$ cat src/rtl/usb_pkg.sv
`default_nettype none
// +--------------------------------------------------------------------+
// | usb_pkg : shared FSM state, timing defaults and byte width for the  |
// |           FT245-style USB bus blocks.          Rev 1.0              |
// +--------------------------------------------------------------------+
package usb_pkg;

   localparam int BYTE_W          = 8;
   localparam int DEF_FIFO_DEPTH  = 16;
   localparam int DEF_SETUP_CYC   = 2;
   localparam int DEF_WR_CYC      = 6;
   localparam int DEF_RECOVER_CYC = 8;
   localparam int DEF_SI_TIMEOUT  = 1000;

   typedef enum logic [2:0] {
      ST_IDLE    = 3'd0,
      ST_SETUP   = 3'd1,
      ST_STROBE  = 3'd2,
      ST_HOLD    = 3'd3,
      ST_RECOVER = 3'd4,
      ST_SI      = 3'd5
   } tx_state_t;

endpackage
`default_nettype wire

$ cat src/rtl/sync_fifo.sv
`default_nettype none
// +--------------------------------------------------------------------+
// | sync_fifo : first-word-fall-through FIFO, power-of-two depth,       |
// |             synchronous active-high reset.     Rev 1.0              |
// +--------------------------------------------------------------------+
module sync_fifo #(
   parameter int DEPTH = 16,
   parameter int WIDTH = 8
) (
   input  logic             clk,
   input  logic             rst,
   input  logic             wr_en,
   input  logic [WIDTH-1:0] wr_data,
   output logic             full,
   input  logic             rd_en,
   output logic [WIDTH-1:0] rd_data,
   output logic             empty
);

   localparam int AW = $clog2(DEPTH);
   localparam int CW = AW + 1;
   localparam logic [AW-1:0] PTR_ONE  = AW'(1);
   localparam logic [CW-1:0] CNT_ONE  = CW'(1);
   localparam logic [CW-1:0] CNT_FULL = CW'(DEPTH);

   logic [WIDTH-1:0] mem [DEPTH];
   logic [AW-1:0]    wr_ptr;
   logic [AW-1:0]    rd_ptr;
   logic [CW-1:0]    count;
   logic             do_wr;
   logic             do_rd;

   assign full    = (count == CNT_FULL);
   assign empty   = (count == '0);
   assign do_wr   = wr_en && !full;
   assign do_rd   = rd_en && !empty;
   assign rd_data = mem[rd_ptr];

   always_ff @(posedge clk) begin
      if (do_wr) begin
         mem[wr_ptr] <= wr_data;
      end
   end

   // Pointers wrap naturally because DEPTH is a power of two.
   always_ff @(posedge clk) begin
      if (rst) begin
         wr_ptr <= '0;
         rd_ptr <= '0;
         count  <= '0;
      end else begin
         if (do_wr) wr_ptr <= wr_ptr + PTR_ONE;
         if (do_rd) rd_ptr <= rd_ptr + PTR_ONE;
         case ({do_wr, do_rd})
            2'b10:   count <= count + CNT_ONE;
            2'b01:   count <= count - CNT_ONE;
            default: count <= count;
         endcase
      end
   end

endmodule
`default_nettype wire

$ cat src/rtl/usb_tx.sv
`default_nettype none
// +--------------------------------------------------------------------+
// | usb_tx : FT245-style host-bound byte writer with send-immediate.    |
// |          Optional auto send-immediate: define USB_TX_AUTO_SI_EN.    |
// |          Rev 1.0                                                    |
// +--------------------------------------------------------------------+
module usb_tx
   import usb_pkg::*;
#(
   parameter int FIFO_DEPTH  = DEF_FIFO_DEPTH,
   parameter int SETUP_CYC   = DEF_SETUP_CYC,
   parameter int WR_CYC      = DEF_WR_CYC,
   parameter int RECOVER_CYC = DEF_RECOVER_CYC,
   parameter int SI_TIMEOUT  = DEF_SI_TIMEOUT
) (
   input  logic              clk,
   input  logic              rst,
   input  logic [BYTE_W-1:0] in_data,
   input  logic              in_valid,
   output logic              in_ready,
   input  logic              flush,
   input  logic              txe,
   input  logic              rx_active,
   output logic              tx_active,
   output logic [BYTE_W-1:0] d_out,
   output logic              d_oe,
   output logic              wr,
   output logic              si_n
);

   localparam logic [15:0] SETUP_LOAD   = 16'(SETUP_CYC - 1);
   localparam logic [15:0] WR_LOAD      = 16'(WR_CYC - 1);
   localparam logic [15:0] RECOVER_LOAD = 16'(RECOVER_CYC - 1);

   if (FIFO_DEPTH < 2 || (FIFO_DEPTH & (FIFO_DEPTH - 1)) != 0 || SETUP_CYC < 1 ||
       WR_CYC < 1 || RECOVER_CYC < 1 || SI_TIMEOUT < 1) begin : g_param_check
      $error("usb_tx: illegal parameter value");
   end

   tx_state_t         state;
   logic [15:0]       tcnt;
   logic              tcnt_done;
   logic              flush_flag;
   logic              auto_si;
   logic              fifo_full;
   logic              fifo_empty;
   logic              pop;
   logic [BYTE_W-1:0] head;

   assign in_ready  = !fifo_full;
   assign pop       = (state == ST_HOLD);
   assign tcnt_done = (tcnt == '0);

   sync_fifo #(
      .DEPTH (FIFO_DEPTH),
      .WIDTH (BYTE_W)
   ) u_fifo (
      .clk     (clk),
      .rst     (rst),
      .wr_en   (in_valid),
      .wr_data (in_data),
      .full    (fifo_full),
      .rd_en   (pop),
      .rd_data (head),
      .empty   (fifo_empty)
   );

`ifdef USB_TX_AUTO_SI_EN
   localparam int AW = $clog2(SI_TIMEOUT + 1);
   localparam logic [AW-1:0] SI_LIMIT = AW'(SI_TIMEOUT);
   localparam logic [AW-1:0] IDLE_ONE = AW'(1);

   logic [AW-1:0] idle_cnt;
   logic          written;

   // Counter saturates at the limit and is cleared once the SI it caused starts.
   always_ff @(posedge clk) begin
      if (rst) begin
         idle_cnt <= '0;
         written  <= 1'b0;
      end else if (in_valid && in_ready) begin
         idle_cnt <= '0;
         written  <= 1'b1;
      end else if (state == ST_SI) begin
         idle_cnt <= '0;
         written  <= 1'b0;
      end else if (state == ST_IDLE && fifo_empty && written && !flush_flag &&
                   idle_cnt != SI_LIMIT) begin
         idle_cnt <= idle_cnt + IDLE_ONE;
      end
   end

   assign auto_si = (idle_cnt == SI_LIMIT);
`else
   assign auto_si = 1'b0;
`endif

   always_ff @(posedge clk) begin
      if (rst) begin
         state      <= ST_IDLE;
         tcnt       <= '0;
         flush_flag <= 1'b0;
         wr         <= 1'b0;
         si_n       <= 1'b1;
         d_oe       <= 1'b0;
         d_out      <= '0;
         tx_active  <= 1'b0;
      end else begin
         // The clear on SI exit below overrides a coincident set.
         if (flush || auto_si) flush_flag <= 1'b1;

         case (state)
            ST_IDLE: begin
               if (!rx_active) begin
                  if (!fifo_empty && !txe) begin
                     state     <= ST_SETUP;
                     tcnt      <= SETUP_LOAD;
                     d_oe      <= 1'b1;
                     d_out     <= head;
                     tx_active <= 1'b1;
                  end else if (fifo_empty && flush_flag) begin
                     state     <= ST_SI;
                     tcnt      <= WR_LOAD;
                     si_n      <= 1'b0;
                     tx_active <= 1'b1;
                  end
               end
            end
            ST_SETUP: begin
               if (tcnt_done) begin
                  state <= ST_STROBE;
                  tcnt  <= WR_LOAD;
                  wr    <= 1'b1;
               end else begin
                  tcnt <= tcnt - 16'd1;
               end
            end
            ST_STROBE: begin
               if (tcnt_done) begin
                  state <= ST_HOLD;
                  wr    <= 1'b0;
               end else begin
                  tcnt <= tcnt - 16'd1;
               end
            end
            ST_HOLD: begin
               state     <= ST_RECOVER;
               tcnt      <= RECOVER_LOAD;
               d_oe      <= 1'b0;
               tx_active <= 1'b0;
            end
            ST_RECOVER: begin
               if (tcnt_done) state <= ST_IDLE;
               else           tcnt  <= tcnt - 16'd1;
            end
            ST_SI: begin
               if (tcnt_done) begin
                  state      <= ST_IDLE;
                  si_n       <= 1'b1;
                  tx_active  <= 1'b0;
                  flush_flag <= 1'b0;
               end else begin
                  tcnt <= tcnt - 16'd1;
               end
            end
            default: state <= ST_IDLE;
         endcase
      end
   end

endmodule
`default_nettype wire
$ cat config.mk
export PLATFORM = ihp-sg13g2
export DESIGN_NAME = usb_tx
export DESIGN_NICKNAME = d
export VERILOG_FILES = /design/src/rtl/usb_pkg.sv /design/src/rtl/sync_fifo.sv /design/src/rtl/usb_tx.sv
export SDC_FILE = /design/constraint.sdc
export NUM_CORES = 1
export LEC_CHECK = 0
export BUFFER_PORTS_ARGS = -buffer_cell sg13g2_buf_1
export CAP_MARGIN = 20
export CELL_PAD_IN_SITES_DETAIL_PLACEMENT = 1
export CELL_PAD_IN_SITES_GLOBAL_PLACEMENT = 2
export CORE_ASPECT_RATIO = 0.75
export CORE_MARGIN = 24
export CORE_UTILIZATION = 30
export DETAILED_ROUTE_END_ITERATION = 16
export GPL_ROUTABILITY_DRIVEN = 0
export GPL_TIMING_DRIVEN = 0
export PLACE_DENSITY_LB_ADDON = 0.25
export SETUP_SLACK_MARGIN = 0.15
export SKIP_LAST_GASP = 1
export SYNTH_ARGS = -nofsm -noshare
export SYNTH_HDL_FRONTEND = slang
export SYNTH_HIERARCHICAL = 1
export SYNTH_SLANG_ARGS = --single-unit
$ cat constraint.sdc
create_clock -name clk -period 1.77 [get_ports clk]
set_clock_uncertainty 0.1 [all_clocks]
set_input_delay 0.531 -clock clk [delete_from_list [all_inputs] [get_ports clk]]
set_output_delay 0.531 -clock clk [all_outputs]
set_load 0.1 [all_outputs]
# Yosys cells after proc, flatten, opt, wreduce, memory -nomap -nowiden
# Memories as Yosys holds them, arrays and structs flattened. A register that Yosys moved wholly into a read port is not among the register bits.
# Cells that the tools add are included.
# classes
reduce_logical,25
bitwise_logic,1
add_sub_neg,5
eq_ne,18
mux,33
# ops
op,count
two-way mux 16 bit,5
one-hot mux 16 bit (4 select lines),1
two-way mux 3 bit,6
logical NOT 16 bit,1
inequality test 2 bit (second input constant),8
subtractor 16 x 1 -> 16 bit (second input constant),1
two-way mux 1 bit,15
one-hot mux 3 bit (5 select lines),1
one-hot mux 5 bit (2 select lines),1
AND reduction 5 bit,2
AND reduction 3 bit,3
adder 4 x 1 -> 4 bit (second input constant),2
AND reduction 4 bit,2
nonzero test 2 bit,4
== test 3 x 2 -> 1 bit (second input constant),2
== test 3 bit (second input constant),2
one-hot mux 1 bit (2 select lines),3
adder 5 x 1 -> 5 bit (second input constant),1
== test 5 bit (second input constant),1
logical NOT 5 bit,1
subtractor 5 x 1 -> 5 bit (second input constant),1
logical AND 1 bit,4
nonzero test 4 bit,1
== test 3 x 1 -> 1 bit (second input constant),1
other kinds (11),13
# totals
mem_count,1
ramBits,128
reg_bits,37
output_inout_bits,13
word_cells,93
inputBits,14
# mem_list
memory,depth,width,read_ports,rd_ports_with_merged_regs,write_ports,line,text
u_fifo.mem,16,8,1,1,1,sync_fifo.sv:26,logic [WIDTH-1:0] mem [DEPTH];

# Logic depth before layout (Yosys ltp)
# Gate-level depths: netlist of run 1.
# logic_depth
ltp_word,6
mapped_depth,10
mapped_depth_nobuf,8

# Cells and area by module
# Netlist of run 1, hierarchy kept.
# modules_own_cells
module,seq_area_each_um2,instances,cells_per_inst,area_per_inst_um2
sync_fifo,7103.4,1,486,12527.8
usb_tx,1567.6,1,255,3614.0

# Worst setup path after synthesis of run 1
# OpenSTA, ideal clock, no wires.
# synth_timing
path_kind,reg-to-reg
from,reg u_fifo.count[0]
to,reg tcnt[3]
n_path_buf,2
path_stages_with_launch,11
required_time_ns,1.530
synth_period_minus_slack_ns,1.643
slack_ns,0.127
setup_ns,0.140
t_arrival_ns,1.403
cell_sequence,dfrbpq_1 -> buf_16 -> or4_1 -> buf_4 -> nor2_1 -> or2_1 -> a21oi_1 -> and2_1 -> o21ai_1 -> nand2_2 -> a221oi_1
# synth_between
elab_chain_len,6
word_cells_on_any_way,9
classes_between,eq/ne (1); mux (3); reduce/logical (5)
# synth_rtl
element,line,text
"start, declared",sync_fifo.sv:29,logic [CW-1:0] count;
"start signal, assigned",sync_fifo.sv:55,2'b10: count <= count + CNT_ONE;
"start signal, assigned",sync_fifo.sv:56,2'b01: count <= count - CNT_ONE;
"start signal, assigned",sync_fifo.sv:57,default: count <= count;
logical NOT 5 bit (*),sync_fifo.sv:34,assign empty = (count == '0);
named net fifo_empty,usb_tx.sv:46,logic fifo_empty;
logical NOT 1 bit,usb_tx.sv:115,if (!fifo_empty && !txe) begin
logical AND 1 bit,usb_tx.sv:115,
two-way mux 16 bit,usb_tx.sv:115,
two-way mux 16 bit,usb_tx.sv:114,if (!rx_active) begin
one-hot mux 16 bit (4 select lines),usb_tx.sv:112,case (state)
"end signal, assigned",usb_tx.sv:135,tcnt <= tcnt - 16'd1;
"end signal, assigned",usb_tx.sv:143,tcnt <= tcnt - 16'd1;
"end signal, assigned",usb_tx.sv:154,else tcnt <= tcnt - 16'd1;
"end, declared",usb_tx.sv:41,logic [15:0] tcnt;
# Mark *: on every way through the listed nets, which the timed path passes. The rest lies on a longest branch. The select of a mux whose other input is x is not followed.
# A chain may end at the register's enable or synchronous reset.

# Final worst setup path of run 1
# Same ends and word-level chain as after synthesis.

==> Implementation_results.wiki, run 1 <==
{| class="wikitable"
! Metric !! Value
|-
| Failing checks || fanout limit, setup timing
|-
| Pins over their fanout limit || 1
|-
| R2r setup slk || -0.09 ns
|-
| Reported max-cap violation count || 0
|-
| Remaining antenna violation count || 0
|-
| Post-Route Hold Slack || 0.180 ns
|-
| Clock latency at the later pin of the worst-skew pair || 0.37 ns
|-
| Crit path capture type || flip-flop
|-
| Number of nets in the finished design || 1074
|-
| Worst r2r dst || tcnt[3]
|-
| Source of the critical timing path || u_fifo/count[0]
|-
| Pin slew with the least headroom to its limit || 0.598 ns
|-
| Die X-Extent || 316 um
|-
| Flop and latch count out of synthesis || 177
|-
| Final slew viol count || 0
|-
| TritonCTS Sinks || 177
|-
| Tap cell instance count || 0
|-
| CTS hold repair buffers || 0
|-
| Initial antenna violation count || 0
|-
| Worst-case vdd ir drop || 26.2 mV
|-
| End-of-flow core utilization || 0.382
|-
| Grt total ovfl || 0
|-
| Sum of net half-perimeters after detailed placement || 26.2 mm
|-
| Relative contribution of sequential cells to total power || 0.475
|-
| All-layer global routing usage || 0.0588
|-
| Portion of the post-synthesis area used by sequential elements || 0.537
|-
| Post-synthesis instance area || 16100 um^2
|-
| CTS tree || built
|-
| Proportion of power drawn by combinational gates || 0.213
|-
| Standby leakage power || 2.07 uW
|-
| Rel. slew slack || 0.762
|-
| Number of instances in the placed design || 967
|-
| Share of the clock period used by the worst path || 1.05
|-
| Number of global-route vias before repair || 6859
|-
| Ratio of cells with drive above 1 in the final layout || 0.157
|-
| Kind of critical path || flip-flop to flip-flop
|-
| Logic depth of the worst path, buffers included || 13
|-
| Router iterations before antenna repair || 6
|-
| Arrival time of the worst setup path || 1.99 ns
|-
| Height of the die || 249 um
|-
| Root buffer selected by CTS || buf_8
|-
| Clock network power share || 0.311
|-
| Syn Area/Cell || 21.8 um^2
|-
| Boundary pin count || 27
|-
| Aggregate negative setup slack || -0.734 ns
|-
| WP buf/inv || 5
|-
| Max Freq || 539 MHz
|-
| Switching power || 3210 uW
|-
| Pin count of the biggest net entering global routing || 17
|-
| Leading register cell type out of synthesis || dfrbpq_1
|-
| Clock tree buffer depth || 3
|-
| Worst Setup Start Kind || flip-flop
|-
| Finished Layout Cells || 1073
|-
| Syn-to-layout area delta || 24.7%
|-
| Distinct cell type count of the synthesized netlist || 40
|-
| Final setup slack of the worst path || -0.0853 ns
|-
| Global-route wire length before repair || 51.8 mm
|-
| Cell area after layout || 20100 um^2
|-
| Switching Share || 0.246
|-
| Number of endpoints failing setup at the final stage || 17
|-
| H-tree depth || 5
|-
| Cell with the biggest individual delay on the critical path || or4_1
|-
| Internal power || 9860 uW
|-
| Cell chain of the critical path || buf_16 -> or4_1 -> buf_8 -> buf_8 -> buf_8 -> nor2_2 -> or2_1 -> a21oi_2 -> and2_1 -> o21ai_1 -> nand2_2 -> buf_8 -> a221oi_1
|-
| DRC Markers || 0
|-
| CP max FO || 8
|-
| Number of buffers inserted during clock tree synthesis || 49
|-
| Core footprint || 52600 um^2
|-
| Total die area || 78600 um^2
|-
| Floorplan row count || 52
|-
| Time the worst path needs with I/O delays and setup || 1.86 ns
|-
| Stage delay of the slowest cell on the critical path || 0.22 ns
|-
| Instance area after placement || 17800 um^2
|-
| Buffers on Ports || 17
|-
| Iteration-0 DRC Markers || 223
|-
| Total Wirelength || 34.6 mm
|-
| Synth Warn # || 4
|-
| Cell type with the highest occurrence count on the critical path || buf_8
|-
| Clock-pin slew on the worst setup and hold paths || 0.03 ns
|-
| Cell class contributing the biggest share of worst-path delay || simple AND/OR/NAND/NOR gates
|-
| Detail-routed net length per standard cell || 32.2 um
|-
| Hold WC Path Type || flip-flop to flip-flop
|-
| Via-per-instance ratio || 5.74
|-
| Initial standard-cell utilization of the core || 0.307
|-
| Req. time, crit path || 1.90 ns
|-
| Count of inserted antenna diode cells || 0
|-
| Run status || finished, violations left
|-
| Hold Fails Final Rpt || 0
|-
| Fillcell total || 3498
|-
| Total vias in the final route || 6158
|-
| Reg2reg start || u_fifo/count[0]
|-
| End point of the critical path || tcnt[3]
|-
| RSZ-0062 raised after global routing || true
|-
| P per Cell Area || 650 nW/um^2
|-
| Post-synthesis instance total || 741
|-
| Reg2Reg Depth || 13
|}
## metal layers
metal | GRT usage | routed length [um] | part of all wire
Metal5 | 0 | 11 | 0.00032
Metal4 | 0 | 68 | 0.0020
Metal3 | 0.117 | 18400 | 0.53
Metal2 | 0.118 | 16100 | 0.47
## flip-flops by register name (all words and copies together), names as in the netlist, 3 cells and up, named ones only
signal         cells
d_out              8
state              3
u_fifo/mem       128
u_fifo/count       5
u_fifo/rd_ptr      4
u_fifo/wr_ptr      4
tcnt              16
## per-stage QoR
stage / power [uW] / worst slack (ns)
final: 13100 / -0.0853
after global routing: 13600 / -0.201
after CTS: 13000 / -0.0921
after detailed placement: 8610 / -0.254
after global placement: 8560 / -0.207
after floorplan: 7870 / 0.170
## how the worst min path moves through the flow
| stage | depth (start not counted) | to | start |
|---|---|---|---|
| after floorplan | 2 | tcnt[15] | tcnt[15] |
| after global routing | 2 | tcnt[15] | tcnt[15] |
| after CTS | 2 | tcnt[15] | tcnt[15] |
| final | 2 | tcnt[15] | tcnt[15] |
| after global placement | 2 | tcnt[15] | tcnt[15] |
| after detailed placement | 2 | tcnt[15] | tcnt[15] |
## synth_stat cells (11+ instances only)
library cell	number	share of area
and2_1	13	0.0073
a21oi_1	43	0.024
inv_1	21	0.0071
a221oi_1	12	0.011
buf_1	35	0.016
nor3_1	11	0.0062
buf_4	14	0.013
nand4_1	11	0.0074
nor2_1	33	0.015
mux2_1	132	0.15
o21ai_1	26	0.015
a22oi_1	25	0.017
nand3_1	18	0.010
dfrbpq_1	177	0.54
nand2_1	58	0.026
mux4_1	32	0.076
nor2b_1	12	0.0067
## layout make-up
class / instances / area [um^2] / area share
clock inverter: 15 / 81.6 / 0.00406
inverter: 22 / 127 / 0.00631
multi-input combinational: 473 / 6720 / 0.334
tie: 177 / 1280 / 0.0638
buffer: 67 / 835 / 0.0415
sequential: 177 / 8680 / 0.431
clock buffer: 49 / 1500 / 0.0747
timing repair buffer: 93 / 887 / 0.0441
## cell usage in the layout, fill, tap and decap left out, drive strengths merged, types with 6 or more instances in the layout
| cell | Yosys | final |
|---|---|---|
| nand3 | 18 | 18 |
| and2 | 13 | 13 |
| a22oi | 25 | 25 |
| nor2b | 12 | 12 |
| mux2 | 132 | 132 |
| buf | 66 | 208 |
| a21o | 7 | 7 |
| a21oi | 46 | 46 |
| or2 | 8 | 8 |
| a221oi | 12 | 12 |
| nand2 | 59 | 59 |
| nor3 | 12 | 12 |
| nand4 | 11 | 11 |
| nor2 | 34 | 34 |
| inv | 22 | 37 |
| dfrbpq | 177 | 177 |
| mux4 | 32 | 32 |
| tiehi | 2 | 177 |
| o21ai | 26 | 26 |
| nor4 | 6 | 6 |
## worst reg2reg max path, stage by stage (launching register included)
cell and delay, ns:
dfrbpq_2 0.19, buf_16 0.07, or4_1 0.22, buf_8 0.09, buf_8 0.07, buf_8 0.07
nor2_2 0.08, or2_1 0.10, a21oi_2 0.11, and2_1 0.11, o21ai_1 0.14, nand2_2 0.11
buf_8 0.11, a221oi_1 0.14
## cells by family (layout without fill, tap and decap cells)
| kind of cell | Yosys count | after routing | share of synthesized area |
|---|---|---|---|
| AO/OA/AOI/OAI | 116 | 116 | 0.0746 |
| buffers and inverters | 89 | 246 | 0.0562 |
| AND/OR/NAND/NOR | 189 | 189 | 0.104 |
| flip-flops | 177 | 177 | 0.537 |
| other | 2 | 177 | 0.000899 |
| XOR/XNOR | 4 | 4 | 0.00360 |
| multiplexers | 164 | 164 | 0.224 |
## what timing repair did
action | CTS | global route
gates resized for setup | 56 | 36
setup buffers | 29 | 13
endpoints found under the setup margin | 49 | 150
pin swaps | 17 | 16
## power by group through the flow
stage	clock [uW]	sequential [uW]	combinational (uW)
final	4070	6210	2790
after floorplan	0	6280	1590
after CTS	4140	6220	2650
after detailed placement	0	6260	2350
after global placement	0	6260	2300
after global routing	4330	6250	3060
No activity file was read; power rests on OpenSTA's default activity.
==> run 2, diff against run 1 <==
Clock period 1.77 ns to 2.2 ns, I/O delays scaled along.
==> Implementation_results.wiki, run 2 (synthesis gave the netlist of run 1 again) <==
{| class="wikitable"
! Metric !! Value
|-
| Time the worst path needs with I/O delays and setup || 1.95 ns
|-
| Number of endpoints failing setup at the final stage || 0
|-
| TritonCTS Sinks || 177
|-
| Share of the clock period used by the worst path || 0.886
|-
| Cell area after layout || 19400 um^2
|-
| Aggregate negative setup slack || 0 ns
|-
| Kind of critical path || flip-flop to output port
|-
| Clock-pin slew on the worst setup and hold paths || 0.03 ns
|-
| Switching Share || 0.238
|-
| Height of the die || 249 um
|-
| Sum of net half-perimeters after detailed placement || 25.0 mm
|-
| Arrival time of the worst setup path || 1.19 ns
|-
| Rel. slew slack || 0.764
|-
| Largest registers ranked by flip-flop count || u_fifo/mem: 128 flops, tcnt: 16 flops, d_out: 8 flops
|-
| R2r setup slk || 0.30 ns
|-
| Req. time, crit path || 1.44 ns
|-
| Reg2Reg Depth || 8
|-
| Logic depth of the worst path, buffers included || 6
|-
| Pins over their fanout limit || 1
|-
| Switching power || 2410 uW
|-
| Core footprint || 52600 um^2
|-
| Pin count of the biggest net entering global routing || 17
|-
| P per Cell Area || 522 nW/um^2
|-
| Instance area after placement || 17800 um^2
|-
| Floorplan row count || 52
|-
| Pin slew with the least headroom to its limit || 0.593 ns
|-
| Number of buffers inserted during clock tree synthesis || 49
|-
| Proportion of power drawn by combinational gates || 0.185
|-
| Total die area || 78600 um^2
|-
| Root buffer selected by CTS || buf_8
|-
| Clock tree buffer depth || 3
|-
| Remaining antenna violation count || 0
|-
| Relative contribution of sequential cells to total power || 0.491
|-
| Total Wirelength || 33.9 mm
|-
| Hold WC Path Type || flip-flop to flip-flop
|-
| Number of global-route vias before repair || 6799
|-
| Area used by sequential logic in the layout || 8670 um^2
|-
| Cell chain of the critical path || buf_16 -> or4_1 -> buf_4 -> nor2_2 -> inv_1 -> buf_8
|-
| Via-per-instance ratio || 5.92
|-
| DRC Markers || 0
|-
| Grt total ovfl || 0
|-
| Most used cells in the layout excluding fill and tap cells || tiehi (177), dfrbpq_1 (176), mux2_1 (132), buf_1 (81), nand2_1 (57)
|-
| Initial antenna violation count || 0
|-
| Fillcell total || 3527
|-
| Reported max-cap violation count || 0
|-
| Failing checks || fanout limit
|-
| Cell with the biggest individual delay on the critical path || or4_1
|-
| Standby leakage power || 2.11 uW
|-
| Crit path capture type || output port
|-
| Iteration-0 DRC Markers || 272
|-
| Buffers on Ports || 17
|-
| Router iterations before antenna repair || 4
|-
| Register with the highest flop count || u_fifo/mem
|-
| All-layer global routing usage || 0.0583
|-
| Ratio of cells with drive above 1 in the final layout || 0.102
|-
| CP max FO || 8
|-
| CTS tree || built
|-
| Worst Setup Start Kind || flip-flop
|-
| RSZ-0062 raised after global routing || false
|-
| Syn-to-layout area delta || 20.4%
|-
| Max FFs per register || 128
|-
| Footprint of the multi-input gates || 6570 um^2
|-
| Hold Crit Depth || 2
|-
| Stage delay of the slowest cell on the critical path || 0.20 ns
|-
| Max Freq || 513 MHz
|-
| Initial standard-cell utilization of the core || 0.307
|-
| Source of the critical timing path || u_fifo/count[0]
|-
| Clock network power share || 0.324
|-
| Tap cell instance count || 0
|-
| Worst-case vdd ir drop || 8.84 mV
|-
| Count of inserted antenna diode cells || 0
|-
| Total chip power || 10100 uW
|-
| H-tree depth || 5
|-
| Detail-routed net length per standard cell || 32.8 um
|-
| Die X-Extent || 316 um
|-
| Cell class contributing the biggest share of worst-path delay || buffers and inverters
|-
| Total vias in the final route || 6115
|-
| Clock latency at the later pin of the worst-skew pair || 0.38 ns
|-
| Global-route wire length before repair || 51.2 mm
|-
| Internal power || 7740 uW
|-
| Run status || finished, violations left
|-
| WP buf/inv || 4
|-
| Final slew viol count || 0
|-
| Most common cell after layout, fill and taps aside || tiehi
|-
| Worst r2r dst || d_out[1]
|-
| End point of the critical path || in_ready
|-
| Number of nets in the finished design || 1034
|-
| Hold Fails Final Rpt || 0
|-
| Boundary pin count || 27
|}
## run 2: cell count changes in the layout (fill, tap and decap cells not counted), sizes merged
cell  delta
buf     -40
## run 2: worst min path at each step
stage                           to      from
after global routing      tcnt[15]  tcnt[15]
final                     tcnt[15]  tcnt[15]
after global placement    tcnt[15]  tcnt[15]
after CTS                 tcnt[15]  tcnt[15]
after floorplan           tcnt[15]  tcnt[15]
after detailed placement  tcnt[15]  tcnt[15]
## run 2: final cells by class
type,count,share of cell area
Timing Repair Buffer,53,0.0215
Clock buffer,49,0.0774
Buffer,67,0.0404
Clock inverter,15,0.00420
Tie cell,177,0.0661
Inverter,22,0.00635
Sequential cell,177,0.446
Multi-Input combinational cell,473,0.338
## run 2: per-stage QoR
step | hold slack [ns] | setup WS, ns | utilization | instances
6_report | 0.170 | 0.251 | 0.369 | 1033
5_1_grt | 0.185 | 0.150 | 0.369 | 1033
4_1_cts | 0.176 | 0.159 | 0.369 | 1032
3_5_place_dp | 0.166 | -0.0571 | 0.338 | 967
3_3_place_gp | 0.157 | -0.0391 | 0.333 | 933
2_1_floorplan | 0.147 | 0.543 | - | 916
## run 2: routing by layer
metal	track usage	wire, um	vias up
Metal2	0.126	16600	2847
Metal4	0	160	4
Metal3	0.108	17100	32
Metal5	0	61	-
Metal1	-	-	3232
## run 2: power by group through the flow
stage               Clock (uW)  Sequential, uW  Combinational (uW)
finish                    3290            4980                1880
global route              3480            5010                2080
CTS                       3340            4980                1850
detailed placement           0            5020                1830
global placement             0            5020                1800
floorplan                    0            5050                1280
## run 2: what timing repair did
action	4_1_cts	5_1_grt
pin swaps	1	1
hold buffers	0	0
gates resized for setup	7	10
setup buffers	1	1
endpoints found under the setup margin	14	23
## run 2: tightest hold or removal path, delay by kind of cell (launching register included)
| kind | cells | cell delay (ns) |
|---|---|---|
| flip-flops | 1 | 0.18 |
| AND/OR/NAND/NOR | 1 | 0.03 |
| AO/OA/AOI/OAI | 1 | 0.03 |
==> run 3, diff against run 2 <==
Settings changed: CORE_UTILIZATION 30 to 31.
==> Implementation_results.wiki, run 3 (synthesis gave the netlist of run 1 again) <==
{| class="wikitable"
! Metric !! Value
|-
| Req. time, crit path || 1.44 ns
|-
| Boundary pin count || 27
|-
| Cell with the biggest individual delay on the critical path || dfrbpq_2
|-
| Number of buffers inserted during clock tree synthesis || 49
|-
| Failing checks || fanout limit
|-
| Max FFs per register || 128
|-
| Sum of net half-perimeters after detailed placement || 25.2 mm
|-
| Floorplan row count || 51
|-
| Core footprint || 50700 um^2
|-
| Initial standard-cell utilization of the core || 0.318
|-
| Height of the die || 246 um
|-
| Initial antenna violation count || 0
|-
| Total die area || 76500 um^2
|-
| Number of nets in the finished design || 1035
|-
| Total Wirelength || 34.5 mm
|-
| Reported max-cap violation count || 0
|-
| Number of endpoints failing setup at the final stage || 0
|-
| Die X-Extent || 311 um
|-
| RSZ-0062 raised after global routing || false
|-
| Pin count of the biggest net entering global routing || 17
|-
| TritonCTS Sinks || 177
|-
| Clock tree buffer depth || 3
|-
| H-tree depth || 5
|-
| Worst-case vdd ir drop || 8.41 mV
|-
| Clock-pin slew on the worst setup and hold paths || 0.03 ns
|-
| Rel. slew slack || 0.763
|-
| Remaining antenna violation count || 0
|-
| Clock latency at the later pin of the worst-skew pair || 0.38 ns
|-
| End-of-flow core utilization || 0.383
|-
| Via-per-instance ratio || 5.96
|-
| Most common cell after layout, fill and taps aside || tiehi
|-
| WP buf/inv || 4
|-
| Grt total ovfl || 0
|-
| Register with the highest flop count || u_fifo/mem
|-
| Hold Fails Final Rpt || 0
|-
| Standby leakage power || 1.99 uW
|-
| Detail-routed net length per standard cell || 33.4 um
|-
| Number of global-route vias before repair || 6810
|-
| Length of routed Metal4 wiring || 99 um
|-
| Pin slew with the least headroom to its limit || 0.593 ns
|-
| Largest registers ranked by flip-flop count || u_fifo/mem: 128 flops, tcnt: 16 flops, d_out: 8 flops
|-
| Tap cell instance count || 0
|-
| Cell chain of the critical path || buf_16 -> or4_1 -> buf_4 -> nor2_2 -> inv_1 -> buf_8
|-
| Time the worst path needs with I/O delays and setup || 1.94 ns
|-
| Sum of routed wire segments on Metal2 || 17.3 mm
|-
| Wire length on Metal3 || 17.0 mm
|-
| Final slew viol count || 0
|-
| Aggregate negative setup slack || 0 ns
|-
| Iteration-0 DRC Markers || 180
|-
| Global-route wire length before repair || 51.4 mm
|-
| Run status || finished, violations left
|-
| CTS hold repair buffers || 0
|-
| Stage delay of the slowest cell on the critical path || 0.20 ns
|-
| Worst Setup Start Kind || flip-flop
|-
| Router iterations before antenna repair || 4
|-
| Most used cells in the layout excluding fill and tap cells || tiehi (177), dfrbpq_1 (176), mux2_1 (132), buf_1 (83), nand2_1 (57)
|-
| Syn-to-layout area delta || 20.4%
|-
| Share of the clock period used by the worst path || 0.884
|-
| Hold WC Path Type || flip-flop to flip-flop
|-
| Pins over their fanout limit || 1
|-
| Root buffer selected by CTS || buf_8
|-
| Count of inserted antenna diode cells || 0
|-
| Total vias in the final route || 6166
|-
| CP max FO || 8
|-
| Ratio of cells with drive above 1 in the final layout || 0.101
|-
| Cell class contributing the biggest share of worst-path delay || buffers and inverters
|-
| Crit path capture type || output port
|-
| Arrival time of the worst setup path || 1.18 ns
|-
| All-layer global routing usage || 0.0593
|-
| DRC Markers || 0
|-
| Max Freq || 514 MHz
|-
| CTS tree || built
|-
| Buffers on Ports || 17
|-
| R2r setup slk || 0.33 ns
|-
| Kind of critical path || flip-flop to output port
|-
| P per Cell Area || 523 nW/um^2
|}
-- run 3: cell type report --
class,count,area (um^2)
fill,3371,31300
sequential,177,8670
multi-input combinational,473,6570
clock buffer,49,1500
tie,177,1280
buffer,67,786
timing repair buffer,54,417
inverter,22,123
clock inverter,15,81.6
-- run 3: metrics by stage --
step | worst slack [ns] | power, uW | area, um^2 | instances | hold slack [ns]
finish | 0.255 | 10200 | 19400 | 1034 | 0.170
global route | 0.156 | 10600 | 19400 | 1034 | 0.185
CTS | 0.0994 | 10200 | 19400 | 1031 | 0.173
detailed placement | 0.0747 | 6860 | 17800 | 967 | 0.165
global placement | 0.105 | 6820 | 17500 | 933 | 0.158
floorplan | 0.543 | 6330 | 17400 | 916 | 0.147
-- run 3: worst min-delay path, cell delays in order, from the launching register on --
cell and delay [ns]:
dfrbpq_1 0.17, nand2_1 0.03, a21oi_1 0.03
-- run 3: power by group --
part / switching, uW / internal (uW) / total (uW)
Clock: 1120 / 2180 / 3300
Sequential: 149 / 4840 / 4990
Combinational: 1160 / 713 / 1870
Total: 2430 / 7730 / 10200
-- run 3: worst paths after layout --
path              startpoint  endpoint  cells after the start
max          u_fifo/count[0]  in_ready                      6
min                 tcnt[15]  tcnt[15]                      2
max reg2reg        flip-flop  d_out[5]                      8
min reg2reg         tcnt[15]  tcnt[15]                      2
-- run 3: routing by layer --
| layer | share of wire | vias up | global-route usage |
|---|---|---|---|
| Metal1 | - | 3239 | - |
| Metal2 | 0.50 | 2898 | 0.131 |
| Metal3 | 0.49 | 27 | 0.108 |
| Metal4 | 0.0029 | 2 | 0 |
| Metal5 | 0.00099 | - | 0 |
-- run 3: repair_timing --
| action | CTS | global route |
|---|---|---|
| setup buffers | 0 | 3 |
| resized for setup | 4 | 11 |
| pin swaps | 0 | 3 |
| endpoints found under the setup margin | 9 | 27 |
